`config.mk`:
```
export PLATFORM = asap7
export DESIGN_NAME = rvsteel_spi_target
export DESIGN_NICKNAME = d
export VERILOG_FILES = /design/src/rtl/rvsteel_spi_target.sv
export SDC_FILE = /design/constraint.sdc
export NUM_CORES = 1
export LEC_CHECK = 0
export BUFFER_PORTS_ARGS = -buffer_cell BUFx2_ASAP7_75t_R
export CORE_ASPECT_RATIO = 0.5
export CORE_UTILIZATION = 50
export CORNER = TC
export DETAILED_ROUTE_END_ITERATION = 8
export GPL_ROUTABILITY_DRIVEN = 0
export PLACE_DENSITY_LB_ADDON = 0.05
export RECOVER_POWER = 100
export SLEW_MARGIN = 20
export SYNTH_ARGS = -nofsm -noshare
export SYNTH_HDL_FRONTEND = slang
export SYNTH_SLANG_ARGS = --single-unit
```
`constraint.sdc`:
```
# times in ps, capacitances in fF
create_clock -name clock -period 300 [get_ports clock]
set_input_delay 0 -clock clock [delete_from_list [all_inputs] [get_ports clock]]
set_output_delay 0 -clock clock [all_outputs]
set_load 0.5 [all_outputs]
```
`src/rtl/rvsteel_spi_target.sv`:
```
// rtl/rvsteel_spi_target.sv - SPI mode 0 target exposing a byte-wide register file
// Oversamples sclk/pico/cs with the system clock; command byte selects direction and start address.
module rvsteel_spi_target #(
  parameter int REG_COUNT = 8
) (
  input  logic                   clock,
  input  logic                   reset,
  input  logic                   sclk,
  input  logic                   pico,
  output logic                   poci,
  input  logic                   cs,
  output logic [8*REG_COUNT-1:0] regs,
  output logic                   write_strobe,
  output logic [6:0]             write_address,
  output logic                   busy
);

  typedef enum logic [1:0] {IDLE, CMD, WRITE, READ} state_t;

  state_t                 r_state;
  logic [2:0]             r_sclk_sync;
  logic [2:0]             r_cs_sync;
  logic [1:0]             r_pico_sync;
  logic [6:0]             r_shift;
  logic [2:0]             r_bit_count;
  logic [6:0]             r_addr;
  logic [7:0]             r_tx_byte;
  logic                   r_poci;
  logic [8*REG_COUNT-1:0] r_regs;
  logic                   r_write_strobe;
  logic [6:0]             r_write_address;
  logic                   r_busy;

  logic       w_sclk_rise;
  logic       w_sclk_fall;
  logic       w_cs_rise;
  logic       w_cs_fall;
  logic       w_pico;
  logic       w_last_bit;
  logic [7:0] w_byte;
  logic [6:0] w_rd_addr;
  logic [7:0] w_rd_data;

  // cs sync resets low so a cs already held low after reset never looks like a falling edge
  always_ff @(posedge clock) begin
    if (reset) begin
      r_sclk_sync <= 3'b000;
      r_cs_sync   <= 3'b000;
      r_pico_sync <= 2'b00;
    end else begin
      r_sclk_sync <= {r_sclk_sync[1:0], sclk};
      r_cs_sync   <= {r_cs_sync[1:0], cs};
      r_pico_sync <= {r_pico_sync[0], pico};
    end
  end

  assign w_sclk_rise = r_sclk_sync[1] & ~r_sclk_sync[2];
  assign w_sclk_fall = ~r_sclk_sync[1] & r_sclk_sync[2];
  assign w_cs_rise   = r_cs_sync[1] & ~r_cs_sync[2];
  assign w_cs_fall   = ~r_cs_sync[1] & r_cs_sync[2];
  assign w_pico      = r_pico_sync[1];
  assign w_last_bit  = (r_bit_count == 3'd7);
  assign w_byte      = {r_shift, w_pico};
  assign w_rd_addr   = (r_state == CMD) ? w_byte[6:0] : r_addr;

  always_comb begin
    w_rd_data = 8'h00;
    for (int i = 0; i < REG_COUNT; i++) begin
      if (w_rd_addr == 7'(i)) w_rd_data = r_regs[8*i +: 8];
    end
  end

  always_ff @(posedge clock) begin
    if (reset) begin
      r_state         <= IDLE;
      r_shift         <= 7'd0;
      r_bit_count     <= 3'd0;
      r_addr          <= 7'd0;
      r_tx_byte       <= 8'h00;
      r_poci          <= 1'b0;
      r_regs          <= '0;
      r_write_strobe  <= 1'b0;
      r_write_address <= 7'd0;
      r_busy          <= 1'b0;
    end else begin
      r_write_strobe <= 1'b0;
      if (w_cs_rise) begin
        r_state <= IDLE;
        r_busy  <= 1'b0;
        r_poci  <= 1'b0;
      end else if (w_cs_fall) begin
        r_state     <= CMD;
        r_bit_count <= 3'd0;
        r_busy      <= 1'b1;
        r_poci      <= 1'b0;
      end else begin
        case (r_state)
          CMD: begin
            if (w_sclk_rise) begin
              r_shift     <= w_byte[6:0];
              r_bit_count <= r_bit_count + 3'd1;
              if (w_last_bit) begin
                if (w_byte[7]) begin
                  r_state   <= READ;
                  r_tx_byte <= w_rd_data;
                  r_addr    <= w_byte[6:0] + 7'd1;
                end else begin
                  r_state <= WRITE;
                  r_addr  <= w_byte[6:0];
                end
              end
            end
          end
          WRITE: begin
            if (w_sclk_rise) begin
              r_shift     <= w_byte[6:0];
              r_bit_count <= r_bit_count + 3'd1;
              if (w_last_bit) begin
                for (int i = 0; i < REG_COUNT; i++) begin
                  if (r_addr == 7'(i)) r_regs[8*i +: 8] <= w_byte;
                end
                r_write_strobe  <= 1'b1;
                r_write_address <= r_addr;
                r_addr          <= r_addr + 7'd1;
              end
            end
          end
          READ: begin
            if (w_sclk_rise) begin
              r_bit_count <= r_bit_count + 3'd1;
              if (w_last_bit) begin
                r_tx_byte <= w_rd_data;
                r_addr    <= r_addr + 7'd1;
              end
            end else if (w_sclk_fall) begin
              // ~bit_count == 7 - bit_count: MSB goes out first
              r_poci <= r_tx_byte[~r_bit_count];
            end
          end
          default: ;
        endcase
      end
    end
  end

  assign poci          = r_poci;
  assign regs          = r_regs;
  assign write_strobe  = r_write_strobe;
  assign write_address = r_write_address;
  assign busy          = r_busy;

endmodule

```
; ---- After elaboration in Yosys (flattened, before gate mapping)
; Cells that the tools add are included.
; Widths: inputs -> output; s select.
[totals]
register_bits = 109
out_inout_bits = 74
word_cells = 125
[classes]
add_sub_neg = 3
order_cmp = 1
n_eq_ne = 25
mux = 32
n_bitwise = 13
reduce_logical = 30
[ops]
columns = cell, count
row1 = $mux 8, 13
row2 = $eq 7x3->1 const B, 8
row3 = $reduce_and 6->1, 8
row4 = $mux 7, 6
row5 = $eq 7x2->1 const B, 4
row6 = $pmux 8 s2, 1
row7 = $add 7x1->7 const B, 2
row8 = $eq 7x1->1 const B, 2
row9 = $logic_not 7->1, 2
row10 = $pmux 7 s2, 1
row11 = $reduce_and 3->1, 4
row12 = $reduce_bool 2->1, 6
row13 = $ne 2x2->1 const B, 5
row14 = $mux 3, 3
row15 = $not 1->1, 8
row16 = $reduce_and 8->1, 1
row17 = $mux 1, 7
row18 = $reduce_and 7->1, 1
row19 = $reduce_or 2->1, 3
row20 = $reduce_or 3->1, 2
row21 = $reduce_and 5->1, 1
row22 = $reduce_or 5->1, 1
row23 = $and 1x1->1, 4
row24 = $eq 2x2->1 const B, 2
row25 = 8 further kinds, 9

; ---- Logic depth before layout (Yosys ltp)
; Gate-level depths: netlist of run 1.
[logic_depth]
ltp_word = 15
mapped_depth = 9
ltp_nobuf = 6

; ---- Worst setup path after synthesis of run 1
; OpenSTA, ideal clock, no wires.
[synth_timing]
kind = register -> register
start = register r_cs_sync[1]
end = register r_regs[54], in the netlist regs[54]
t_arrival_ps = 325.9
setup_slack_ps = -46.1
path_stages_with_launch = 10
n_path_buf = 3
path_cell_list = DFFHQNx1 > XOR2x2 > OR4x1 > BUFx3 > OR4x1 > OR3x1 > BUFx6f > BUFx6f > NAND2x1 > OA211x2
[synth_between]
elab_chain_len = 4
elab_cells_between_ends = 6
cone_classes = bitwise: 5 / reduce/logical: 1
[synth_lines]
columns = item, line
row1 = "start, declared", 22  ; logic [2:0] r_cs_sync;
row2 = "start signal, assigned", 52  ; r_cs_sync <= {r_cs_sync[1:0], cs};
row3 = $not 1->1, 60  ; assign w_cs_fall = ~r_cs_sync[1] & r_cs_sync[2];
row4 = $and 1x1->1, 60
row5 = $not 1->1 (no line), n/a
row6 = $reduce_and 6->1 (no line) *, n/a
row7 = "end signal, assigned by index", 120  ; if (r_addr == 7'(i)) r_regs[8*i +: 8] <= w_byte;
row8 = "end, declared", 29  ; logic [8*REG_COUNT-1:0] r_regs;
; Every way passes the cells marked *; elsewhere a longest branch is shown, timed or not.
; A chain may end at the register's enable or synchronous reset.

; ---- Final worst setup path of run 1
[layout_timing]
start = register r_cs_sync[1]
end = register r_regs[56], in the netlist regs[56]
; The elaborated chain is that of the path after synthesis.

==> impl_metrics.ini, run 1 <==
[run_status]
status = finished with violations
failed_checks = negative setup slack

[floorplanning]
fp.dieH_um = 10.9
pin_count = 79
die_w_um = 19.8
core-area_um2 = 153
dieArea_um2 = 217
initial_utilization = 0.518
num_rows = 32

[grt]
grt_first_pass_wirelength_um = 3000
grt_pass1_vias = 5598
grt_remaining_overflow = 0
track_usage = 0.111
grt_start_max_net_pins = 75

[detailed_routing]
routed_wl_um = 1990
wl_m4_um = 244
via_per_inst = 7.73
drtIter0Drc = 235
num_vias = 6458
ant_nets = 0
dr.pass1.iters = 3
drc = 0
wl_per_cell_um = 2.38
route.layer.m2.wl_um = 848
m3_length_um = 861

[sta]
finalCriticalPeriod_ps = 323
fin_ws_ps = -22.7
max-slew-margin-rel = 0.462
setup_violations = 40
worst_pin_slew_ps = 172
fmax_ghz = 3.10
fin_skew_ps = 6.23
timing.hold.ws_ps = 9.19
hold_violations = 0
slew_viol_final = 0
fin_crit_sh = 1.08
rsz0062_at_grt = yes

[power_and_ir_drop]
fin_total_pwr_uw = 753
ir_drop_mv = 2.97
p_per_area_nw_per_um2 = 8050
p_leak_nw = 108

[cts]
cts_tree = built
htreeDepth = 3
cts_buffer_depth = 2
clk_latency_ps = 70
cts_root_buffer = BUFx4
numClockSinks = 109
clk_pin_slew_ps = 31
numCtsBuffers = 9
post_cts.repair.setup_buffers = 0

[worst_setup_path]
arrival_ps = 380
crit_type = reg -> reg
r2r_slack_ps = -23
r2r-start = r_cs_sync[1]
cp_data_required_time_ps = 357
end_kind = register
cp_max_fo = 16
r2r_cells = 7
rr_endpoint = regs[56]
cp-start-kind = register

[final_layout]
stdcell_area_um2 = 93.5
drive_above_1_share = 0.457
area_growth_syn_to_layout_pct = 17.5
finalNetCount = 771
diodes = 0

[yosys]
postSynthAreaPerCell_um2 = 0.122
ys_seq_area_frac = 0.400
yosysWarningCount = 1
yosys.cell_types.count = 28
synth_area_um2 = 79.5
synthesis.instances = 650
syn_nets = 655
synth_seq_cells = 109

[placed_design]
place_hpwl_um = 1450
port_buffers = 78
pre_cts_slack_ps = -16.2
placed_area_um2 = 89.3

[hold_path]
hold_path.class = in -> reg
hold_depth = 5
min_to = r_sclk_sync[1]
hp-start = reset

[run]
drv_cap = 0
[report_power, final]
group	internal, mW	switching (mW)	leakage, nW	total (mW)
logic	0.0102	0.0142	80.8	0.0246
registers	0.428	0.00153	23.9	0.429
clock network	0.147	0.152	3.31	0.299
total	0.585	0.168	108	0.753
[metal layers]
layer / part of all wire / track usage
M3: 0.43 / 0.194
M6: 0 / 0
M5: 0.016 / 0.0165
M2: 0.43 / 0.295
M4: 0.12 / 0.0375
M7: 0 / 0
[how the worst max path moves through the flow]
stage                            start  endpoint  slack [ps]  cells past startpoint
after floorplan           r_cs_sync[1]  regs[54]         -45                      9
after global placement    r_cs_sync[1]  regs[60]         -18                      7
after detailed placement  r_cs_sync[1]  regs[60]         -16                      7
after CTS                 r_cs_sync[1]  regs[37]         -19                      7
after global routing      r_cs_sync[1]  regs[34]         -29                      7
final                     r_cs_sync[1]  regs[56]         -23                      7
[flip-flops by register name, summed over array words and instances (netlist names), 2 cells and up]
signal         cells
r_cs_sync          3
r_addr             7
write_address      7
r_bit_count        3
r_shift            7
r_pico_sync        2
r_sclk_sync        3
r_tx_byte          8
regs              64
r_state            2
[metrics by stage]
stage | instances | setup TNS, ps | utilization
after global routing | 835 | -1015 | 0.609
after floorplan | 650 | -1632 | -
after global placement | 802 | -549 | 0.581
after CTS | 834 | -600 | 0.609
final | 835 | -751 | 0.609
after detailed placement | 802 | -487 | 0.581
[timing repair]
action | 4_1_cts | 5_1_grt
cloned | 0 | 1
hold endpoints to repair | 12 | 0
gates resized for setup | 3 | 5
hold buffers | 16 | 0
endpoints found under the setup margin | 64 | 67
[area by class of cell]
cell class	instances	area, µm²
Tap cell	64	1.87
Clock buffer	13	2.11
Inverter	105	4.64
Timing Repair Buffer	150	12.5
Clock inverter	3	0.714
Fill cell	877	60.0
Sequential cell	109	31.8
Multi-Input combinational cell	391	39.9
[cells in the mapped netlist]
master	n	area, µm²
DFFHQNx1	109	31.8
INVx1	104	4.55
OA211x2	99	11.5
NAND2x1	66	5.77
AO21x1	55	4.81
OA21x2	46	4.69
BUFx2	34	2.48
AND3x1	31	2.71
OR3x1	22	1.92
AND2x2	16	1.40
NOR2x1	11	0.962
AND4x1	10	1.02
OR5x1	10	1.17
BUFx6f	8	1.17
OR4x1	6	0.612
XNOR2x2	5	0.802
AO32x1	3	0.350
BUFx3	3	0.262
AOI21x1	2	0.233
OR2x2	2	0.175
AO221x1	1	0.146
AO22x1	1	0.131
INVx3	1	0.0729
MAJx2	1	0.131
OA31x2	1	0.219
OAI21x1	1	0.117
OAI22x1	1	0.146
XOR2x2	1	0.160
[logic make-up (layout without fill, tap and decap cells)]
group / after synthesis / after routing / synth area share
adders and majority gates: 1 / 1 / 0.00165
DFF: 109 / 109 / 0.400
buffers and inverters: 150 / 271 / 0.107
and+or+nand+nor: 174 / 174 / 0.198
xor gates and xnor gates: 6 / 6 / 0.0121
AOI/OAI and AO/OA: 210 / 210 / 0.282
[placed cells by master (no fill, tap or decap), types with 11 or more instances in the layout]
| cell type | n |
|---|---|
| NAND2x1 | 55 |
| AO21x1 | 55 |
| BUFx2 | 102 |
| NOR2x1 | 11 |
| OA21x2 | 46 |
| NAND2x2 | 11 |
| BUFx6f | 14 |
| INVx1 | 103 |
| DFFHQNx1 | 109 |
| BUFx3 | 34 |
| OR3x1 | 21 |
| AND2x2 | 16 |
| OA211x2 | 99 |
| AND3x1 | 30 |
[critical path, stage by stage (launching register included)]
cell and delay [ps]:
DFFHQNx1 65, XOR2x2 35, OR4x1 46, OR4x1 53, OR3x1 39, BUFx6f 28, NAND2x1 14, OA211x2 27
Power figures use the tool's default switching activity.
==> run 2, diff against run 1 <==
==> constraint.sdc (replaced) <==
# times in ps, capacitances in fF
create_clock -name clock -period 300 [get_ports clock]
set_input_delay 45 -clock clock [delete_from_list [all_inputs] [get_ports clock]]
set_output_delay 45 -clock clock [all_outputs]
set_load 0.5 [all_outputs]
==> run 2 against run 1 <==
Against the previous run: the run still ends with negative setup slack unresolved; critical path depth did not move; highest routed layer unchanged; sequential share of layout area increased by 0.11 points; combinational power shrank 4%; sequential power is essentially flat; die area unchanged; setup slack better by 16 ps; global-route usage is 0.094 points higher; non-clock buffer count fell by 9; largest power group unchanged.
==> impl_metrics.ini, run 2 (synthesized netlist as in run 1, its figures left out) <==
[power_and_ir_drop]
p_int_uw = 577
ir_drop_mv = 2.98
p_leak_nw = 109
power_frac_clock = 0.392
p_sw_frac = 0.225
combPwrFrac = 0.032
switchingPower_uw = 168
power_frac_seq = 0.576
p_per_area_nw_per_um2 = 7990

[placed_design]
dp_cells = 800
port_buffers = 78
pre_cts_slack_ps = -9.50
place_hpwl_um = 1470

[sta]
fin_skew_ps = 5.45
slew_viol_final = 0
fmax_ghz = 3.26
worst_pin_slew_ps = 174
setup_violations = 53
max-slew-margin-rel = 0.455
fin_crit_sh = 1.02
rsz0062_at_grt = yes
fin_ws_ps = -6.45
hold_violations = 0
finalCriticalPeriod_ps = 306

[cts]
clk_pin_slew_ps = 32
cts_buffer_depth = 2
numClockSinks = 109
htreeDepth = 3
cts_tree = built
clk_latency_ps = 69
numCtsBuffers = 9
cts_root_buffer = BUFx4

[grt]
track_usage = 0.112
grt_first_pass_wirelength_um = 3010
grt_remaining_overflow = 0
grt_start_max_net_pins = 40
grt_pass1_vias = 5520

[floorplanning]
core-area_um2 = 153
pin_count = 79
fp.dieH_um = 10.9
die_w_um = 19.8
num_rows = 32
dieArea_um2 = 217
initial_utilization = 0.518

[final_layout]
finalNetCount = 762
n_fill_cell = 850
fin_cells = 826
area_growth_syn_to_layout_pct = 17.2
final_common_cell = DFFHQNx1
multi_input_area_um2 = 40.0
diodes = 0
final_cell_mix = DFFHQNx1, INVx1, OA211x2
largest_register_ffs = 64
drive_above_1_share = 0.455
regArea_um2 = 31.8

[worst_setup_path]
arrival_ps = 363
critPathMaxStageDelay_ps = 58
crit_type = reg -> reg
slowest_stage = DFFHQNx1
cp_max_fo = 16
path_cells = OR3x1 -> OR4x1 -> OR4x1 -> OR3x1 -> BUFx6f -> NAND2x1 -> OA211x2
cp-start-kind = register
crit_family = simple AND/OR/NAND/NOR gates
cp_data_required_time_ps = 357
end_kind = register
critPathBufInv = 1

[hold_path]
hold_path.class = in -> reg

[run_status]
failed_checks = negative setup slack
status = finished with violations

[detailed_routing]
ant_nets = 0
drc = 0
via_per_inst = 7.79
drtIter0Drc = 240
routed_wl_um = 2010
num_vias = 6438
wl_per_cell_um = 2.43
dr.pass1.iters = 4

[run]
drv_cap = 0
==> run 2: layout make-up <==
| cell class | count | area share |
|---|---|---|
| Multi-Input combinational cell | 391 | 0.429 |
| Sequential cell | 109 | 0.341 |
| Timing Repair Buffer | 141 | 0.130 |
| Inverter | 105 | 0.0497 |
| Clock buffer | 13 | 0.0217 |
| Tap cell | 64 | 0.0200 |
| Clock inverter | 3 | 0.00797 |
==> run 2: through the flow <==
step | total power [mW] | utilization | hold WS (ps) | area [µm²] | TNS (ps)
after floorplan | 0.465 | - | 48.9 | 81.3 | -1632
after global placement | 0.470 | 0.581 | 49.4 | 89.1 | -242
after detailed placement | 0.470 | 0.581 | 49.2 | 89.1 | -287
after CTS | 0.745 | 0.604 | 1.81 | 92.7 | -58.5
after global routing | 0.758 | 0.608 | 1.31 | 93.3 | -675
final | 0.745 | 0.608 | 3.36 | 93.3 | -187
==> run 2: metal layers <==
| metal | part of all wire | vias to the layer above | wire length [µm] | GRT usage |
|---|---|---|---|---|
| M1 | - | 2453 | - | - |
| M2 | 0.42 | 3463 | 838 | 0.297 |
| M3 | 0.43 | 466 | 864 | 0.193 |
| M4 | 0.14 | 56 | 274 | 0.0431 |
| M5 | 0.017 | 0 | 34 | 0.0163 |
| M6 | 0 | 0 | 0 | 0 |
| M7 | 0 | - | 0 | 0 |
==> run 2: power by group through the flow <==
stage | sequential (mW) | combinational [mW] | clock [mW]
2_1_floorplan | 0.449 | 0.0161 | 0
3_3_place_gp | 0.449 | 0.0217 | 0
3_5_place_dp | 0.449 | 0.0218 | 0
4_1_cts | 0.429 | 0.0226 | 0.293
5_1_grt | 0.429 | 0.0248 | 0.304
6_report | 0.429 | 0.0237 | 0.292
==> run 2: final timing paths <==
check	startpoint	end	slack, ps	cells after the start
worst max-delay path	r_bit_count[1]	regs[41]	-6	7
worst max register to register	r_bit_count[1]	regs[41]	-6	7
worst min register to register	r_pico_sync[0]	r_pico_sync[1]	48	1
worst min-delay path	reset	r_addr[2]	3	2
==> run 2: repair_timing <==
action                                  CTS  global route
endpoints found under the setup margin   71            72
resized for setup                        10            15
setup buffers                             1             1
endpoints found under the hold margin     3             0
hold buffers                              3             0
pin swaps                                 0             9
cloned                                    1             4
==> run 3, diff against run 2 <==
- CELL_PAD_IN_SITES_DETAIL_PLACEMENT: default -> 1
- CELL_PAD_IN_SITES_GLOBAL_PLACEMENT: default -> 1
- CORE_UTILIZATION: 50 -> 41
==> run 3 against run 2 <==
Against the previous run: the flow still finishes with violations (negative setup slack); power down 7.2%; cell area up 0.33%; sequential power about the same; via count up 1.9%; clock skew up 0.16 ps; worst hold slack better by 3.8 ps; clock-buffer cell count down 1; flip-flop and latch count unchanged; largest power group unchanged; highest routed layer unchanged.
==> impl_metrics.ini, run 3 (synthesized netlist as in run 1, its figures left out) <==
[run_status]
status = finished with violations
failed_checks = negative setup slack

[sta]
fmax_ghz = 3.15
timing.hold.ws_ps = 7.13
fin_ws_ps = -17.6
hold_violations = 0
fin_skew_ps = 5.61
worst_pin_slew_ps = 119
finalCriticalPeriod_ps = 318
setup_violations = 72
max-slew-margin-rel = 0.629
rsz0062_at_grt = yes
fin_crit_sh = 1.06
slew_viol_final = 0

[placed_design]
dp_cells = 819
port_buffers = 78
place_hpwl_um = 1580

[power_and_ir_drop]
ir_drop_mv = 2.53
power_frac_seq = 0.621
p_int_uw = 526
switchingPower_uw = 165
p_leak_nw = 110
power_frac_clock = 0.343
p_sw_frac = 0.239
p_per_area_nw_per_um2 = 7390
combPwrFrac = 0.036

[final_layout]
fin_cells = 845
drive_above_1_share = 0.462
n_fill_cell = 1328
diodes = 0
finalNetCount = 774
final_cell_mix = DFFHQNx1, INVx1, OA211x2
final_common_cell = DFFHQNx1
final_util = 0.490
area_growth_syn_to_layout_pct = 17.6
largest_register_ffs = 64

[floorplanning]
core-area_um2 = 191
die_w_um = 21.7
dieArea_um2 = 257
pin_count = 79
num_rows = 36
fp.dieH_um = 11.8
initial_utilization = 0.416

[run]
drv_cap = 0

[worst_setup_path]
cp_data_required_time_ps = 358
rr_endpoint = regs[53]
arrival_ps = 376
r2r_cells = 7
r2r-start = r_bit_count[2]
end_kind = register
r2r_slack_ps = -18
crit_type = reg -> reg
cp_max_fo = 16
cp-start-kind = register

[detailed_routing]
wl_per_cell_um = 2.65
via_per_inst = 7.76
drtIter0Drc = 176
wl_m4_um = 212
routed_wl_um = 2240
m3_length_um = 942
num_vias = 6560
ant_nets = 0
drc = 0
route.layer.m2.wl_um = 1040
dr.pass1.iters = 4

[hold_path]
min_to = r_pico_sync[0]
hold_depth = 3
hp-start = pico
hold_path.class = in -> reg

[grt]
grt_first_pass_wirelength_um = 3350
track_usage = 0.107
grt_pass1_vias = 5801
grt_remaining_overflow = 0
grt_start_max_net_pins = 44

[cts]
cts_buffer_depth = 2
cts_tree = built
clk_pin_slew_ps = 31
numClockSinks = 109
htreeDepth = 3
numCtsBuffers = 9
clk_latency_ps = 72
cts_root_buffer = BUFx4
-- run 3: routing by layer --
| metal | vias up | GRT usage | share of wire |
|---|---|---|---|
| M1 | 2483 | - | - |
| M2 | 3627 | 0.278 | 0.46 |
| M3 | 393 | 0.187 | 0.42 |
| M4 | 57 | 0.0371 | 0.095 |
| M5 | 0 | 0.0188 | 0.019 |
| M6 | 0 | 0 | 0 |
| M7 | - | 0 | 0 |
-- run 3: power groups by stage --
| stage | registers [mW] | logic, mW | clock network (mW) |
|---|---|---|---|
| floorplan | 0.449 | 0.0161 | 0 |
| global placement | 0.449 | 0.0238 | 0 |
| detailed placement | 0.448 | 0.0238 | 0 |
| CTS | 0.429 | 0.0247 | 0.238 |
| global route | 0.429 | 0.0265 | 0.250 |
| finish | 0.429 | 0.0252 | 0.237 |
-- run 3: final cells by class --
type                            instances  area (µm²)  share of cell area
Multi-Input combinational cell        394        40.3               0.431
Sequential cell                       109        31.8               0.340
Timing Repair Buffer                  150        13.0               0.139
Inverter                              105        4.64              0.0496
Tap cell                               72        2.10              0.0224
Clock buffer                           12        1.36              0.0145
Clock inverter                          3       0.335             0.00358
-- run 3: critical path, cell delays in order, from the launching register on --
cell and delay [ps]:
DFFHQNx1 58, OR3x1 36, OR4x1 44, OR4x1 49, OR3x1 43, BUFx6f 30
NAND2x1 14, OA211x2 27
-- run 3: how the worst max path moves through the flow --
stage,end,cells after the start,from
floorplan,regs[54],9,r_cs_sync[1]
global placement,regs[3],8,r_bit_count[1]
detailed placement,regs[14],8,r_bit_count[1]
CTS,regs[52],7,r_bit_count[2]
global route,regs[44],7,r_bit_count[2]
finish,regs[53],7,r_bit_count[2]
-- run 3: what timing repair did --
action	in CTS	in global routing
pin swaps	8	4
hold endpoints to repair	3	1
setup buffers	1	0
gates cloned	4	2
hold buffers	3	1
setup endpoints to repair	72	74
gates resized for setup	12	6
-- run 3: per-stage QoR --
step	setup WS, ps	instance area (µm²)	TNS [ps]	total power, mW
floorplan	-45.1	81.3	-1632	0.465
global placement	-14.2	90.5	-763	0.472
detailed placement	-16.7	90.5	-903	0.472
CTS	-14.6	93.4	-572	0.692
global route	-23.3	93.6	-1136	0.706
finish	-17.6	93.6	-675	0.691
